$ cat src/rtl/updown_counter_param_if.sv
// updown_counter_param_if
//   Control/status bundle for updown_counter_param.
//   master : drives en, up_dn, load, load_val; observes q, at_min, at_max, wrap
//   slave  : the counter itself
//   Parameter WIDTH must match the WIDTH of the attached counter.
interface updown_counter_param_if #(
    parameter int WIDTH = 4
);
    logic             en;
    logic             up_dn;
    logic             load;
    logic [WIDTH-1:0] load_val;
    logic [WIDTH-1:0] q;
    logic             at_min;
    logic             at_max;
    logic             wrap;

    modport master (
        output en, up_dn, load, load_val,
        input  q, at_min, at_max, wrap
    );

    modport slave (
        input  en, up_dn, load, load_val,
        output q, at_min, at_max, wrap
    );
endinterface

$ cat src/rtl/updown_counter_param.sv
// updown_counter_param
//   Parametrised up/down counter with count enable, synchronous clamped load,
//   programmable modulus (0..MAX_COUNT), wrap-or-saturate at the bounds,
//   boundary flags and a registered one-cycle wrap pulse.
//
// Ports
//   clk    : clock, rising edge
//   reset  : asynchronous active-low reset (q=RESET_VAL, wrap=0, prescaler=0)
//   bus    : slave modport of updown_counter_param_if
//            en, up_dn, load, load_val in; q, at_min, at_max, wrap out
//
// Optional feature
//   UDC_PRESCALE_EN : when defined, a step is taken only on every PRESCALE-th
//                     enabled cycle; otherwise every enabled cycle steps.
module updown_counter_param #(
    parameter int WIDTH     = 4,
    parameter int MAX_COUNT = (1 << WIDTH) - 1,
    parameter int RESET_VAL = MAX_COUNT,
    parameter int SATURATE  = 0,
    parameter int PRESCALE  = 4
) (
    input  logic                  clk,
    input  logic                  reset,
    updown_counter_param_if.slave bus
);
    localparam logic [WIDTH-1:0] MAX_V = WIDTH'(MAX_COUNT);
    localparam logic [WIDTH-1:0] RST_V = WIDTH'(RESET_VAL);

    if (WIDTH < 2) begin : g_bad_width
        $error("updown_counter_param: WIDTH must be >= 2");
    end
    if (MAX_COUNT < 1 || MAX_COUNT > (1 << WIDTH) - 1) begin : g_bad_max
        $error("updown_counter_param: MAX_COUNT out of range");
    end
    if (RESET_VAL < 0 || RESET_VAL > MAX_COUNT) begin : g_bad_reset
        $error("updown_counter_param: RESET_VAL must be <= MAX_COUNT");
    end
    if (PRESCALE < 1) begin : g_bad_prescale
        $error("updown_counter_param: PRESCALE must be >= 1");
    end

    logic [WIDTH-1:0] cnt_q, cnt_d;
    logic             wrap_q, wrap_d;
    logic             tick;

`ifdef UDC_PRESCALE_EN
    localparam int PW = (PRESCALE > 1) ? $clog2(PRESCALE) : 1;
    localparam logic [PW-1:0] PRE_LAST = PW'(PRESCALE - 1);

    logic [PW-1:0] pre_q, pre_d;

    // Prescaler only advances on enabled, non-load cycles; it rolls over on
    // the same cycle it grants a step.
    always_comb begin
        pre_d = pre_q;
        tick  = 1'b0;
        if (bus.load) begin
            pre_d = '0;
        end else if (bus.en) begin
            if (pre_q == PRE_LAST) begin
                pre_d = '0;
                tick  = 1'b1;
            end else begin
                pre_d = pre_q + PW'(1);
            end
        end
    end

    always_ff @(posedge clk or negedge reset) begin
        if (!reset) begin
            pre_q <= '0;
        end else begin
            pre_q <= pre_d;
        end
    end
`else
    assign tick = bus.en;
`endif

    always_comb begin
        cnt_d  = cnt_q;
        wrap_d = 1'b0;
        if (bus.load) begin
            cnt_d = (bus.load_val > MAX_V) ? MAX_V : bus.load_val;
        end else if (bus.en && tick) begin
            if (bus.up_dn) begin
                if (cnt_q != MAX_V) begin
                    cnt_d = cnt_q + WIDTH'(1);
                end else if (SATURATE == 0) begin
                    cnt_d  = '0;
                    wrap_d = 1'b1;
                end
            end else begin
                if (cnt_q != '0) begin
                    cnt_d = cnt_q - WIDTH'(1);
                end else if (SATURATE == 0) begin
                    cnt_d  = MAX_V;
                    wrap_d = 1'b1;
                end
            end
        end
    end

    always_ff @(posedge clk or negedge reset) begin
        if (!reset) begin
            cnt_q  <= RST_V;
            wrap_q <= 1'b0;
        end else begin
            cnt_q  <= cnt_d;
            wrap_q <= wrap_d;
        end
    end

    assign bus.q      = cnt_q;
    assign bus.wrap   = wrap_q;
    assign bus.at_min = (cnt_q == '0);
    assign bus.at_max = (cnt_q == MAX_V);
endmodule

$ cat src/flat_wrapper.sv
// flat-port wrapper written by rule: the top's interface ports become plain ports
module updown_counter_param_flat 
#(
    parameter int WIDTH     = 4,
    parameter int MAX_COUNT = (1 << WIDTH) - 1,
    parameter int RESET_VAL = MAX_COUNT,
    parameter int SATURATE  = 0,
    parameter int PRESCALE  = 4
)
  (clk, reset, bus_en, bus_up_dn, bus_load, bus_load_val, bus_q, bus_at_min, bus_at_max, bus_wrap);
  updown_counter_param_if #(.WIDTH(WIDTH)) bus_i ();
  input  logic clk;
  input  logic reset;
  input wire logic [$bits(bus_i.en)-1:0] bus_en;
  input wire logic [$bits(bus_i.up_dn)-1:0] bus_up_dn;
  input wire logic [$bits(bus_i.load)-1:0] bus_load;
  input wire logic [$bits(bus_i.load_val)-1:0] bus_load_val;
  output wire logic [$bits(bus_i.q)-1:0] bus_q;
  output wire logic [$bits(bus_i.at_min)-1:0] bus_at_min;
  output wire logic [$bits(bus_i.at_max)-1:0] bus_at_max;
  output wire logic [$bits(bus_i.wrap)-1:0] bus_wrap;
  assign bus_i.en = bus_en;
  assign bus_i.up_dn = bus_up_dn;
  assign bus_i.load = bus_load;
  assign bus_i.load_val = bus_load_val;
  assign bus_q = bus_i.q;
  assign bus_at_min = bus_i.at_min;
  assign bus_at_max = bus_i.at_max;
  assign bus_wrap = bus_i.wrap;
  updown_counter_param #(.WIDTH(WIDTH), .MAX_COUNT(MAX_COUNT), .RESET_VAL(RESET_VAL), .SATURATE(SATURATE), .PRESCALE(PRESCALE)) u_core (.clk(clk), .reset(reset), .bus(bus_i));
endmodule
$ cat config.mk
export PLATFORM = ihp-sg13g2
export DESIGN_NAME = updown_counter_param_flat
export DESIGN_NICKNAME = d
export VERILOG_FILES = /design/src/rtl/updown_counter_param_if.sv /design/src/rtl/updown_counter_param.sv /design/src/flat_wrapper.sv
export SDC_FILE = /design/constraint.sdc
export NUM_CORES = 1
export LEC_CHECK = 0
export BUFFER_PORTS_ARGS = -buffer_cell sg13g2_buf_2
export CORE_AREA = 18 18 81 84
export DETAILED_ROUTE_END_ITERATION = 6
export DIE_AREA = 0 0 99 102
export SLEW_MARGIN = 20
export SYNTH_ARGS = -nofsm -noshare
export SYNTH_HDL_FRONTEND = slang
export SYNTH_SLANG_ARGS = --single-unit
export TNS_END_PERCENT = 100
$ cat constraint.sdc
create_clock -name clk -period 1.7 [get_ports clk]
set_input_delay 0.085 -clock clk [delete_from_list [all_inputs] [get_ports clk]]
set_output_delay 0.085 -clock clk [all_outputs]
set_load 0.02 [all_outputs]
==> impl_metrics.toml <==
[status]
status = "completed"

[yosys]
ys_seq_elements = 5
yosysWarningCount = 1
yosys-top-cells-area = "dfrbpq_1, a22oi_1, inv_1, xnor2_1, and2_1"
synthTopCellsByCount = "inv_1, dfrbpq_1, a22oi_1, and2_1, nor2_1"
synth_area_sq_um = 609.6
synth_top_cell_area_share = 0.4019
synth-seq-area-share = 0.4019
syn-num-nets = 50
synth.distinct_cells = 21
synthCells = 41
avgSynthCellArea_sq_um = 14.87
synth_area_leader_cell = "dfrbpq_1"
synth_most_common_cell = "inv_1"
synth_flop_cell = "dfrbpq_1"

[timing]
max_slew_margin = 0.9390
rsz0062_at_grt = "no"
worst_slack_ps = 866.4
setup_violations = 0
drv_fanout = 0
tns_ps = 0
min_period_over_period = 0.4904
slew_violations = 0
period_needed_ps = 833.6
clock.fmax_ghz = 1.200
holdWs_ps = 80.08
hold_viol = 0
clock_skew_ps = 1.593
max_slew.worst_pin.slew_ps = 153.0

[final_layout]
layout.nets = 70
instances_no_fill = 60
drive_gt1_frac = 0.4000
syn_to_final_growth_pct = 26.49
design_area_sq_um = 771.1
antenna_cells = 0
fin_util = 0.1923

[detailed_routing]
drt_iter0_drc = 7
routed_wirelength_mm = 1.355
drc_errors = 0
vias_per_cell = 5.067
vias = 304
wl_per_cell_um = 22.58
ant_nets = 0
drt_first_pass_iters = 2

[hold_path]
min_path_cells = 2
hold_end = "u_core.bus.q[0]$_DFFE_PN1P_"
hp-class = "primary input to flip-flop"
min-delay-start = "bus_load_val[0]"

[placement]
hpwl_mm = 1.158
dp_worst_setup_slack_ps = 914.3
portBuffers = 15
gp_congestion = 0.4909
dpl.cell_count = 56
post_dp_cell_area_sq_um = 738.5

[floorplan]
n_tap_cell = 0
die_y_um = 102
die_w_um = 99
dieArea_sq_mm = 0.01010
ios = 16
core.rowCount = 17
core_area_sq_mm = 0.004010
start_util = 0.1520

[global_routing]
grt.busiest_layer = "Metal2"
grt_pass1_vias = 342
grt_start_max_net_pins = 7
gr-usage-metal2 = 0.05031
grt_use_total = 0.01982
use_metal3 = 0.03084
grt_pass1_wl_mm = 2.102
antenna_found_initial = 0
grt_overflow = 0
grt_util_metal4 = 0

[clock_network]
cts_max_level = 1
cts_sinks = 5
cts_buffers = 3
cts-hold-fix-buffers = 0
post-cts-setup-buffers = 0
ctsResizeCount = 0
root_buffer = "buf_2"
path_clk_slew_ps = 30
clk_latency_ps = 140
cts_tree = "done"
max-clock-path-buffers = 2

[critical_path]
worstRegToRegCells = 4
regToRegSetupSlack_ps = 900
worstPathArrival_ps = 750
critPathKind = "flip-flop to primary output"
cp-start-kind = "flip-flop"
cp-end-kind = "primary output"
crit_path_max_fanout = 6
cpMaxStageDelayCell = "dfrbpq_1"
path_cells = "nor3_1 -> and2_1 -> buf_2"
crit-reg2reg-launch = "u_core.bus.q[0]$_DFFE_PN1P_"
r2r-end = "u_core.bus.q[2]$_DFFE_PN1P_"
cpPeakStageDelay_ps = 220
worst_ep_required_time_ps = 1620

[job]
maxCapViolCount = 0

[power_and_ir_drop]
power_density_mw_per_mm2 = 427.1
peakVddDrop_v = 0.002076
power_leakage_nw = 200.3
total_power_mw = 0.3294
-- cells in the final DEF, fill, tap and decap left out, drive strengths merged --
cell | synthesis | final
nor2b | 3 | 3
mux2 | 1 | 1
nor3 | 2 | 2
nor2 | 3 | 3
o21ai | 2 | 2
inv | 8 | 9
xor2 | 1 | 1
a21oi | 1 | 1
dfrbpq | 5 | 5
nand3 | 1 | 1
a22oi | 4 | 4
nor4 | 1 | 1
nand2 | 1 | 1
nand2b | 1 | 1
and2 | 3 | 3
xnor2 | 2 | 2
buf | 1 | 19
or4 | 1 | 1
-- layer usage --
metal | wire length (um) | part of all wire
Metal5 | 0 | 0
Metal4 | 0 | 0
Metal3 | 600 | 0.44
Metal2 | 754 | 0.56
-- kinds of logic after synthesis --
logic type	share of synthesized area
compound gates	0.1159
buf+inv	0.1012
simple gates	0.2798
xor+xnor	0.07145
flops	0.4019
mux	0.02977
-- worst max path at each step --
stage                             endpoint  cells past startpoint                         from  slack (ps)
2_1_floorplan    u_core.bus.wrap$_DFF_PN0_                      4  u_core.bus.q[2]$_DFFE_PN1P_         810
3_3_place_gp   u_core.bus.q[2]$_DFFE_PN1P_                      4  u_core.bus.q[0]$_DFFE_PN1P_         920
3_5_place_dp   u_core.bus.q[2]$_DFFE_PN1P_                      4  u_core.bus.q[0]$_DFFE_PN1P_         910
4_1_cts                         bus_at_max                      3  u_core.bus.q[1]$_DFFE_PN1P_         850
5_1_grt                         bus_at_max                      3  u_core.bus.q[1]$_DFFE_PN1P_         780
6_report                        bus_at_max                      3  u_core.bus.q[1]$_DFFE_PN1P_         870
-- worst max-delay path, delay by kind of cell (launching register included) --
kind | cells | cell delay [ps]
AND/OR/NAND/NOR | 2 | 300
flip-flops | 1 | 220
buffers and inverters | 1 | 100
-- registers in the layout, indices dropped and copies added (netlist names) --
signal           count
u_core.bus.wrap      1
u_core.bus.q         4
-- power breakdown --
group | switching (mW) | internal [mW]
combinational | 0.0434 | 0.0362
sequential | 0.0109 | 0.175
clock | 0.0276 | 0.0363
total | 0.0818 | 0.247
-- area by class of cell --
type | count | area, sq um
timing repair buffer | 16 | 143.3
inverter | 8 | 47.17
sequential | 5 | 244.9
clock inverter | 1 | 5.443
fill | 312 | 3239
multi-input combinational | 27 | 303.0
clock buffer | 3 | 27.22
(Power assumes the default switching activity.)
